**src/rtl/imem_boot_loader.sv**
```systemverilog
// -----------------------------------------------------------------------------
// imem_boot_loader
//
// Loads a program into instruction memory from a byte stream (UART or debug
// link). The block owns the memory address and write port. While idle it
// passes the CPU fetch PC through to the memory. During a load it drives the
// memory itself and stalls the CPU.
//
// Bytes are assembled little-endian into 32-bit words. Each complete word is
// written in a single WRITE cycle. Word addresses wrap modulo the memory
// depth, so a load longer than the memory overwrites it again from address 0.
//
// Optional feature, enabled by defining IMEM_CHECKSUM_EN:
//   After the last data word, one more 4-byte word is collected as a
//   checksum. It is compared against the 32-bit sum of all data words. On a
//   mismatch, load_error is set and stays set until the next accepted
//   load_start. With the macro undefined there is no CHECK state and no
//   load_error port.
//
// Parameters
//   INSTR_BYTES  instruction memory size in bytes (power of 2)
//
// Ports
//   clk          system clock, rising edge
//   reset        synchronous, active-high reset
//   load_start   1-cycle pulse that starts a load (honoured only when idle)
//   load_words   number of 32-bit words to load, sampled with load_start
//   byte_valid   byte_data is valid
//   byte_data    program byte, little-endian within each word
//   byte_ready   loader accepts a byte (transfer = byte_valid & byte_ready)
//   cpu_pc       CPU fetch address
//   mem_addr     byte address to instruction memory
//   mem_we       instruction memory write enable
//   mem_wdata    instruction memory write data
//   cpu_stall    hold CPU PC/pipeline while loading
//   busy         load in progress
//   done         1-cycle pulse when a load completes
//   load_error   checksum mismatch flag (IMEM_CHECKSUM_EN only)
// -----------------------------------------------------------------------------
module imem_boot_loader #(
    parameter int unsigned INSTR_BYTES = 1024
) (
    input  logic        clk,
    input  logic        reset,
    input  logic        load_start,
    input  logic [15:0] load_words,
    input  logic        byte_valid,
    input  logic [7:0]  byte_data,
    output logic        byte_ready,
    input  logic [31:0] cpu_pc,
    output logic [31:0] mem_addr,
    output logic        mem_we,
    output logic [31:0] mem_wdata,
    output logic        cpu_stall,
    output logic        busy,
`ifdef IMEM_CHECKSUM_EN
    output logic        load_error,
`endif
    output logic        done
);

    localparam int unsigned ADDR_BITS = $clog2(INSTR_BYTES / 4);

    typedef enum logic [2:0] {
        StIdle,
        StCollect,
        StWrite,
`ifdef IMEM_CHECKSUM_EN
        StCheck,
`endif
        StDone
    } state_e;

    state_e state_q, state_d;
    state_e after_data;  // state that follows the last data word (or an empty load)

    logic [15:0] load_words_q, load_words_d;
    logic [15:0] word_idx_q, word_idx_d;
    logic [15:0] word_next;
    logic [1:0]  byte_cnt_q, byte_cnt_d;
    logic [31:0] asm_q, asm_d;
    logic        xfer;
    logic        word_complete;

`ifdef IMEM_CHECKSUM_EN
    logic [31:0] sum_q, sum_d;
    logic        load_error_q, load_error_d;
    assign after_data = StCheck;
    assign load_error = load_error_q;
`else
    assign after_data = StDone;
`endif

    assign xfer          = byte_valid & byte_ready;
    assign word_complete = xfer & (byte_cnt_q == 2'd3);
    assign word_next     = word_idx_q + 16'd1;

    // ---------------------------------------------------------------- FSM state register
    always_ff @(posedge clk) begin
        if (reset) begin
            state_q <= StIdle;
        end else begin
            state_q <= state_d;
        end
    end

    // ---------------------------------------------------------------- FSM next state
    always_comb begin
        state_d = state_q;
        unique case (state_q)
            StIdle: begin
                if (load_start) begin
                    state_d = (load_words == 16'd0) ? after_data : StCollect;
                end
            end
            StCollect: begin
                if (word_complete) begin
                    state_d = StWrite;
                end
            end
            StWrite: begin
                // 16-bit compare: word_idx wraps with load_words, not with the memory size
                state_d = (word_next == load_words_q) ? after_data : StCollect;
            end
`ifdef IMEM_CHECKSUM_EN
            StCheck: begin
                if (word_complete) begin
                    state_d = StDone;
                end
            end
`endif
            StDone: begin
                state_d = StIdle;
            end
            default: begin
                state_d = StIdle;
            end
        endcase
    end

    // ---------------------------------------------------------------- FSM outputs
    always_comb begin
        byte_ready = 1'b0;
        mem_we     = 1'b0;
        done       = 1'b0;
        busy       = (state_q != StIdle);
        cpu_stall  = (state_q != StIdle);
        mem_wdata  = asm_q;
        if (state_q == StIdle) begin
            mem_addr = cpu_pc;
        end else begin
            mem_addr = {{(30 - ADDR_BITS){1'b0}}, word_idx_q[ADDR_BITS-1:0], 2'b00};
        end
        unique case (state_q)
            StCollect: byte_ready = 1'b1;
            StWrite:   mem_we     = 1'b1;
`ifdef IMEM_CHECKSUM_EN
            StCheck:   byte_ready = 1'b1;
`endif
            StDone:    done       = 1'b1;
            default: begin
            end
        endcase
    end

    // ---------------------------------------------------------------- datapath next state
    always_comb begin
        load_words_d = load_words_q;
        word_idx_d   = word_idx_q;
        byte_cnt_d   = byte_cnt_q;
        asm_d        = asm_q;
`ifdef IMEM_CHECKSUM_EN
        sum_d        = sum_q;
        load_error_d = load_error_q;
`endif
        if ((state_q == StIdle) && load_start) begin
            load_words_d = load_words;
            word_idx_d   = 16'd0;
            byte_cnt_d   = 2'd0;
            asm_d        = 32'd0;
`ifdef IMEM_CHECKSUM_EN
            sum_d        = 32'd0;
            load_error_d = 1'b0;
`endif
        end
        if (xfer) begin
            asm_d[{byte_cnt_q, 3'b000} +: 8] = byte_data;
            byte_cnt_d = byte_cnt_q + 2'd1;  // wraps to 0 after the fourth byte
        end
        if (state_q == StWrite) begin
            word_idx_d = word_next;
`ifdef IMEM_CHECKSUM_EN
            sum_d      = sum_q + asm_q;
`endif
        end
`ifdef IMEM_CHECKSUM_EN
        if ((state_q == StCheck) && word_complete) begin
            if ({byte_data, asm_q[23:0]} != sum_q) begin
                load_error_d = 1'b1;
            end
        end
`endif
    end

    always_ff @(posedge clk) begin
        if (reset) begin
            load_words_q <= 16'd0;
            word_idx_q   <= 16'd0;
            byte_cnt_q   <= 2'd0;
            asm_q        <= 32'd0;
`ifdef IMEM_CHECKSUM_EN
            sum_q        <= 32'd0;
            load_error_q <= 1'b0;
`endif
        end else begin
            load_words_q <= load_words_d;
            word_idx_q   <= word_idx_d;
            byte_cnt_q   <= byte_cnt_d;
            asm_q        <= asm_d;
`ifdef IMEM_CHECKSUM_EN
            sum_q        <= sum_d;
            load_error_q <= load_error_d;
`endif
        end
    end

endmodule
```
**config.mk**
```make
export PLATFORM = asap7
export DESIGN_NAME = imem_boot_loader
export DESIGN_NICKNAME = d
export VERILOG_FILES = /design/src/rtl/imem_boot_loader.sv
export SDC_FILE = /design/constraint.sdc
export NUM_CORES = 1
export LEC_CHECK = 0
export BUFFER_PORTS_ARGS = -buffer_cell BUFx2_ASAP7_75t_R
export CAP_MARGIN = 20
export CORE_AREA = 2 2 15.1 15.3
export CORNER = BC
export DETAILED_ROUTE_END_ITERATION = 16
export DIE_AREA = 0 0 17.1 17.3
export GPL_TIMING_DRIVEN = 0
export PLACE_DENSITY = 0.65
export SETUP_SLACK_MARGIN = 40.0
export SYNTH_ARGS = -nofsm -noshare
export SYNTH_HDL_FRONTEND = slang
export SYNTH_SLANG_ARGS = --single-unit
```
**constraint.sdc**
```tcl
# times in ps, capacitances in fF
create_clock -name clk -period 460 [get_ports clk]
set_input_delay 115 -clock clk [delete_from_list [all_inputs] [get_ports clk]]
set_output_delay 115 -clock clk [all_outputs]
set_load 0.5 [all_outputs]
```
== Word level (Yosys, flattened, before mapping) ==
Index checks and enable logic that the tools add are counted.

* Register bits: 69
* Logic and storage cells: 42
* Bits of input ports: 60
* Output and inout bits: 69

* Eq/ne operators: 7
* Reductions and logical operators: 7
* Shift-type cells: 2
* Bitwise logic cells: 2
* Muxes and demuxes: 16
* Add/subtract/negate cells: 3

{| class="wikitable"
|+ Operator list
! operator !! number
|-
| $mux W32 || 3
|-
| $bwmux W32 || 1
|-
| $mux W16 || 2
|-
| $shift A8 B7 Y32 const A || 1
|-
| $shiftx A8 B7 Y32 || 1
|-
| $add A16 B1 Y16 const B || 1
|-
| $eq A16 B16 Y1 || 1
|-
| $logic_not A16 Y1 || 1
|-
| $pmux W3 S3 || 1
|-
| $mux W2 || 4
|-
| $neg A5 Y7 || 1
|-
| $eq A3 B2 Y1 const B || 2
|-
| $mux W3 || 2
|-
| $ne A2 B2 Y1 const B || 2
|-
| $reduce_bool A2 Y1 || 2
|-
| $eq A3 B1 Y1 const B || 1
|-
| $logic_not A3 Y1 || 1
|-
| $mux W1 || 3
|-
| $reduce_bool A3 Y1 || 1
|-
| $add A2 B1 Y2 const B || 1
|-
| $and A1 B1 Y1 || 2
|-
| $eq A2 B2 Y1 const B || 1
|-
| $reduce_and A2 Y1 || 1
|-
| $logic_and A1 B1 Y1 || 1
|}

== Longest topological paths before layout ==
Gate-level depths: netlist of the first run.

* Depth after elaboration: 6
* Mapped depth: 8
* Mapped depth without buffers: 6

== Least setup slack after synthesis of the first run ==
No wires, ideal clock.

* Kind: input-to-output
* Start point: input port cpu_pc[2]
* End point: output port mem_addr[2]
* Stages: 2
* Data required time: 345.0 ps
* Path buffers: 0
* Arrival: 142.0 ps
* Slack: 203.0 ps
* Cell sequence: AND3x1 AO21x1

* Longest elaborated chain between the ends: 1

{| class="wikitable"
|+ RTL lines
! item !! RTL line !! text
|-
| from (decl) || 50 || <nowiki>input logic [31:0] cpu_pc,</nowiki>
|-
| $mux W32 || 149 || <nowiki>if (state_q == StIdle) begin</nowiki>
|-
| to (decl) || 51 || <nowiki>output logic [31:0] mem_addr,</nowiki>
|}

Every way passes these cells.

== Worst setup path in the final report of the first run ==
* Start point: register state_q[1]
* End point: output port mem_we

* Longest elaborated chain between the ends: 2

{| class="wikitable"
|+ RTL lines
! item !! RTL line !! text
|-
| from (decl) || 74 || <nowiki>state_e state_q, state_d;</nowiki>
|-
| from (signal assigned) || 101 || <nowiki>state_q <= StIdle;</nowiki>
|-
| from (signal assigned) || 103 || <nowiki>state_q <= state_d;</nowiki>
|-
| $eq A3 B2 Y1 || 154 || <nowiki>unique case (state_q)</nowiki>
|-
| $mux W1 || 154 ||
|-
| to (decl) || 52 || <nowiki>output logic mem_we,</nowiki>
|}

Every way passes these cells.

==> run_results.csv, run 1 <==
group,metric,value,unit
run_status,status,"finished clean",
logic_synthesis,synth_top_flop_cell,"DFFHQNx1",
detailed_routing,wl_m3,719,µm
clock_network,cts_tree,"built",
detailed_routing,maxUsedRoutingLayer,"M5",
setup_path,cp_num_buf_inv,5,
timing,fin_skew,2.87,ps
clock_network,ctsResizeCount,0,
clock_network,cts_setup_buffers,0,
setup_path,r2r_setup_slack,219,ps
detailed_routing,drc_errors,0,
timing,max_slew_margin,84.1,%
logic_synthesis,synth_top_cells_by_count,"DFFHQNx1 (68), NAND2x1 (63), OR3x1 (53), INVx1 (51), AOI21x1 (46)",
setup_path,path_class,"reg -> out",
logic_synthesis,async_flop_share,0,%
setup_path,max_stage_delay,37,ps
timing,hold_violations,0,
final_layout,syn_to_final_growth,25.0,%
clock_network,cts.clk_slew.worst_paths,19,ps
timing,maxSlewViolCount,0,
clock_network,numCtsBuffers,9,
logic_synthesis,syn_avg_cell_area,0.120,µm²
detailed_routing,ant_nets,0,
clock_network,clockBufferDepth,2,
setup_path,worst-path-max-fanout,10,
detailed_routing,wl_m2,652,µm
setup_path,worstPathCellList,"BUFx2, INVx1, NAND2x1, INVx1, BUFx2, BUFx2",
power_and_ir_drop,p_leak,0.0472,µW
timing,grt_setup_unrepaired,"no",
timing,fin_crit_sh,77.7,%
floorplanning,die_x,17.1,µm
power_and_ir_drop,clock_power_share,39.3,%
global_route,grt_pass1_wl,2.48,mm
placed_design,hpwl,1.29,mm
logic_synthesis,synthCells,488,
logic_synthesis,yosysTopAreaCellShare,33.9,%
detailed_routing,wl_per_cell,2.21,µm
logic_synthesis,yosysSeqAreaShare,33.9,%
power_and_ir_drop,power.switching,151,µW
logic_synthesis,ys_ff_latch,68,
setup_path,worst_path_max_delay_cell,"DFFHQNx1",
detailed_routing,drt-vias-per-instance,6.72,
setup_path,cp_common_cell,"BUFx2",
clock_network,clock-sinks,68,
logic_synthesis,synth_nets,548,
job,cap_violations,0,
logic_synthesis,ys_types,29,
final_layout,n_antenna_cell,0,
final_layout,layout-drive-gt1-share,39.6,%
floorplanning,num_rows,48,
global_route,grt_pass1_vias,4531,
timing,whs,44.8,ps
timing,max_freq,2.80,GHz
detailed_routing,drt-total-wl,1.61,mm
clock_network,ctsRootBufferMaster,"BUFx4",
power_and_ir_drop,pwr-share-comb,20.0,%
global_route,grt_max_degree,13,
clock_network,clk_latency,47,ps
setup_path,endpoint_kind,"primary output",
logic_synthesis,yosys.area.top_type,"DFFHQNx1",
setup_path,arrival,242,ps
final_layout,fin_util,43.4,%
logic_synthesis,synth_most_common_cell,"DFFHQNx1",
logic_synthesis,synth_area_leaders,"DFFHQNx1 (34%), NAND2x1 (9.4%), AOI21x1 (9.2%), OR3x1 (7.9%), AND3x1 (6.0%)",
detailed_routing,routed-wl-m4,144,µm
global_route,grt_overflow,0,
timing,period_needed,357,ps
hold_path,worstHoldPathType,"reg -> reg",
floorplanning,ios,129,
final_layout,fin_area,73.1,µm²
placed_design,port_buffers,127,
logic_synthesis,netlist_area,58.5,µm²
clock_network,htree_levels,3,
timing,final-setup-viol-count,0,
floorplanning,core_region_area,169,µm²
power_and_ir_drop,p_per_area,8010,nW/µm²
detailed_routing,drt_iter0_drc,86,
final_layout,fillerInstances,851,
timing,tightest_slew,50.7,ps
clock_network,cts-hold-fix-buffers,0,
power_and_ir_drop,p_sw_share,25.8,%
floorplanning,die_area,296,µm²
detailed_routing,firstDrtPassIters,4,
detailed_routing,via_count,4887,
floorplanning,die_y,17.3,µm
power_and_ir_drop,ir_worst_vdd,2170,µV
placed_design,postPlaceCellArea,70.6,µm²
power_and_ir_drop,power_frac_seq,40.7,%
power_and_ir_drop,intPower,435,µW
global_route,grt_use_total,6.47,%
logic_synthesis,yosysWarnings,1,
setup_path,critPathLaunchType,"flop",
final_layout,nNetsFinal,686,
floorplanning,start_util,34.7,%
setup_path,cp_top_family,"buffers and inverters",
timing,setup_tns,0,ps
setup_path,required,345,ps
placed_design,gp_congestion,0.551,
-- cell families after synthesis --
logic type,Yosys count,synth area share [%]
AO/OA/AOI/OAI,111,20.9
XOR/XNOR,17,4.68
flip-flops,68,33.9
AND/OR/NAND/NOR,204,31.8
buffers and inverters,88,8.72
-- placed cells by master, fill, tap and decap left out, drive strengths merged, types with 6 or more instances in the layout --
master and n:
OR5 6, DFFHQN 68, OR4 10, NAND2 63
XOR2 6, NOR2 10, OAI21 8, OA21 17
OR3 55, INV 53, AO21 18, AOI21 46
XNOR2 11, OA211 19, AND2 7, BUF 178
AND3 40, OR2 8
-- worst reg2reg max path, stage delays in order (launching register included) --
cell and delay, ps:
DFFHQNx1 55, OR4x1 40, BUFx6f 22, OR2x6 22, OA211x2 22, OR5x1 33, OR5x1 32, AOI21x1 10
-- metal layers --
layer,vias to the layer above,track usage [%]
M1,1927,-
M2,2606,14.5
M3,282,11.9
M4,72,2.38
M5,0,2.84
M6,0,0
M7,-,0
-- sequential cells by signal, summed over array words and instances, names as in the netlist --
signal        flops
mem_wdata        32
load_words_q     16
word_idx_q       16
byte_cnt_q        2
state_q           2
-- per-stage QoR --
stage          cells  total power (µW)  worst slack [ps]
2_1_floorplan    488               324               203
3_3_place_gp     711               363               158
3_5_place_dp     711               364               157
4_1_cts          727               589               104
5_1_grt          727               600              95.6
6_report         727               586               103
-- final timing paths --
check,start,end,cells after the start
min reg2reg,mem_wdata[6]$_SDFF_PP0_,mem_wdata[6]$_SDFF_PP0_,2
max,state_q[1]$_SDFFE_PP0P_,mem_we,6
max reg2reg,word_idx_q[1]$_SDFFE_PP0P_,state_q[1]$_SDFFE_PP0P_,7
min,mem_wdata[6]$_SDFF_PP0_,mem_wdata[6]$_SDFF_PP0_,2
-- power by group through the flow --
stage	clock network [µW]	logic [µW]	registers, µW
2_1_floorplan	0	78.7	246
3_3_place_gp	0	116	247
3_5_place_dp	0	117	247
4_1_cts	233	118	238
5_1_grt	239	123	238
6_report	230	117	238
-- final cells by class --
type                    count  area [µm²]  share of cell area (%)
multi-input cells         332        33.6                    45.9
plain buffers              37        2.87                    3.93
flip-flops and latches     68        19.8                    27.1
repair buffers            127        9.26                    12.7
well taps                  96        2.80                    3.83
inverters                  51        2.23                    3.05
clock buffers              14        2.38                    3.25
clock inverters             2       0.175                   0.239
No activity file was read; power rests on OpenSTA's default activity.
==> inputs of run 2 (changes only) <==
==> constraint.sdc (replaced) <==
# times in ps, capacitances in fF
create_clock -name clk -period 360 [get_ports clk]
set_input_delay 90 -clock clk [delete_from_list [all_inputs] [get_ports clk]]
set_output_delay 90 -clock clk [all_outputs]
set_load 0.5 [all_outputs]
==> run 2 against run 1 <==
Against the previous run: die area unchanged; core utilization about the same; register-to-register slack got worse by 100 ps; critical path type unchanged; critical endpoint unchanged; cell count unchanged; design area about the same; sequential share of layout area about the same; critical path depth unchanged.
==> run_results.csv, run 2 (same netlist as run 1, synthesis figures left out) <==
group,metric,value,unit
global_route,grt_pass1_vias,4529,
clock_network,cts_setup_buffers,0,
placed_design,dp_slack,81.7,ps
setup_path,rr_endpoint,"state_q[1]$_SDFFE_PP0P_",
clock_network,clockBufferDepth,2,
setup_path,endpoint_kind,"primary output",
power_and_ir_drop,p_total,749,µW
floorplanning,start_util,34.7,%
hold_path,hold_path_end,"mem_wdata[6]$_SDFF_PP0_",
power_and_ir_drop,p_sw_share,25.8,%
final_layout,layout-drive-gt1-share,39.9,%
timing,setup_slack,48.2,ps
final_layout,final_cell_mix,"BUFx2 (160), DFFHQNx1 (68), NAND2x1 (62)",
final_layout,nNetsFinal,686,
floorplanning,num_rows,48,
clock_network,clk_latency,47,ps
setup_path,worst-path-max-fanout,10,
power_and_ir_drop,p_leak,0.0473,µW
floorplanning,die_area,296,µm²
final_layout,largest_reg_flops,32,
setup_path,required,270,ps
setup_path,r2r_setup_slack,119,ps
setup_path,path_class,"reg -> out",
clock_network,clock-sinks,68,
timing,fin_skew,2.80,ps
detailed_routing,via_count,4871,
timing,final-setup-viol-count,0,
timing,max_freq,3.21,GHz
setup_path,reg2reg_depth,7,
timing,tightest_slew,51.1,ps
timing,max_slew_margin,84.0,%
hold_path,worstHoldPathType,"reg -> reg",
timing,fin_crit_sh,86.6,%
detailed_routing,wl_m2,652,µm
clock_network,ctsRootBufferMaster,"BUFx4",
detailed_routing,maxUsedRoutingLayer,"M5",
timing,hold_violations,0,
power_and_ir_drop,power.switching,193,µW
job,cap_violations,0,
placed_design,hpwl,1.29,mm
global_route,grt_use_total,6.47,%
power_and_ir_drop,ir_worst_vdd,2770,µV
detailed_routing,drt-vias-per-instance,6.70,
timing,grt_setup_unrepaired,"no",
power_and_ir_drop,p_per_area,10200,nW/µm²
floorplanning,core_region_area,169,µm²
power_and_ir_drop,pwr-share-comb,20.1,%
global_route,grt_pass1_wl,2.48,mm
final_layout,n_antenna_cell,0,
floorplanning,die_y,17.3,µm
final_layout,multi_input_area,33.6,µm²
final_layout,syn_to_final_growth,25.1,%
detailed_routing,wl_m3,718,µm
clock_network,numCtsBuffers,9,
placed_design,port_buffers,127,
clock_network,htree_levels,3,
floorplanning,ios,129,
detailed_routing,routed-wl-m4,143,µm
clock_network,cts_tree,"built",
power_and_ir_drop,power_frac_seq,40.6,%
setup_path,r2r-start,"word_idx_q[1]$_SDFFE_PP0P_",
detailed_routing,drc_errors,0,
setup_path,critPathLaunchType,"flop",
final_layout,fillerInstances,852,
detailed_routing,firstDrtPassIters,4,
detailed_routing,drt_iter0_drc,88,
global_route,grt_max_degree,13,
global_route,grt_overflow,0,
run_status,status,"finished clean",
detailed_routing,drt-total-wl,1.61,mm
timing,maxSlewViolCount,0,
hold_path,hold_path_depth,2,
timing,setup_tns,0,ps
power_and_ir_drop,clock_power_share,39.3,%
placed_design,gp_congestion,0.551,
final_layout,fin_util,43.4,%
timing,whs,44.8,ps
clock_network,cts.clk_slew.worst_paths,19,ps
hold_path,min_from,"mem_wdata[6]$_SDFF_PP0_",
detailed_routing,ant_nets,0,
timing,period_needed,312,ps
power_and_ir_drop,intPower,555,µW
detailed_routing,wl_per_cell,2.21,µm
floorplanning,die_x,17.1,µm
setup_path,arrival,222,ps
setup_path,crit_start,"state_q[1]$_SDFFE_PP0P_",
final_layout,layout_commonest_cell,"BUFx2",
final_layout,seq_area,19.8,µm²
-- run 2: cell type report --
| cell class | count | share of cell area (%) |
|---|---|---|
| Sequential cell | 68 | 27.1 |
| Multi-Input combinational cell | 332 | 46.0 |
| Inverter | 51 | 3.07 |
| Tap cell | 96 | 3.82 |
| Timing Repair Buffer | 127 | 12.6 |
| Buffer | 37 | 3.92 |
| Clock inverter | 2 | 0.239 |
| Clock buffer | 14 | 3.25 |
-- run 2: worst max path at each step --
stage / to / cells past startpoint
6_report: mem_we / 6
5_1_grt: mem_we / 6
4_1_cts: mem_we / 6
3_5_place_dp: mem_we / 6
3_3_place_gp: mem_we / 6
2_1_floorplan: mem_we / 5
-- run 2: worst max-delay path, stage by stage (launching register included) --
cell and delay (ps):
DFFHQNx1 37, BUFx2 23, INVx1 21, NAND2x2 22, INVx2 17, BUFx2 30, BUFx2 20
-- run 2: routing by layer --
layer	GRT usage (%)	vias up
M3	11.9	278
M1	-	1927
M4	2.38	72
M7	0	-
M5	2.84	0
M2	14.5	2594
M6	0	0
-- run 2: power groups by stage --
stage | Clock [µW] | Sequential, µW | Combinational (µW)
after floorplan | 0 | 314 | 101
after global placement | 0 | 315 | 149
after detailed placement | 0 | 315 | 150
after CTS | 297 | 304 | 151
after global routing | 306 | 305 | 157
final | 294 | 304 | 150
-- run 2: stage by stage --
stage / area (µm²) / std cells
floorplan: 58.5 / 488
global placement: 70.6 / 711
detailed placement: 70.6 / 711
CTS: 73.2 / 727
global route: 73.2 / 727
finish: 73.2 / 727
-- run 2: repair_timing --
action | in CTS | in global routing
hold buffers | 0 | 0
gates resized for setup | 2 | 0
setup endpoints to repair | 1 | 0
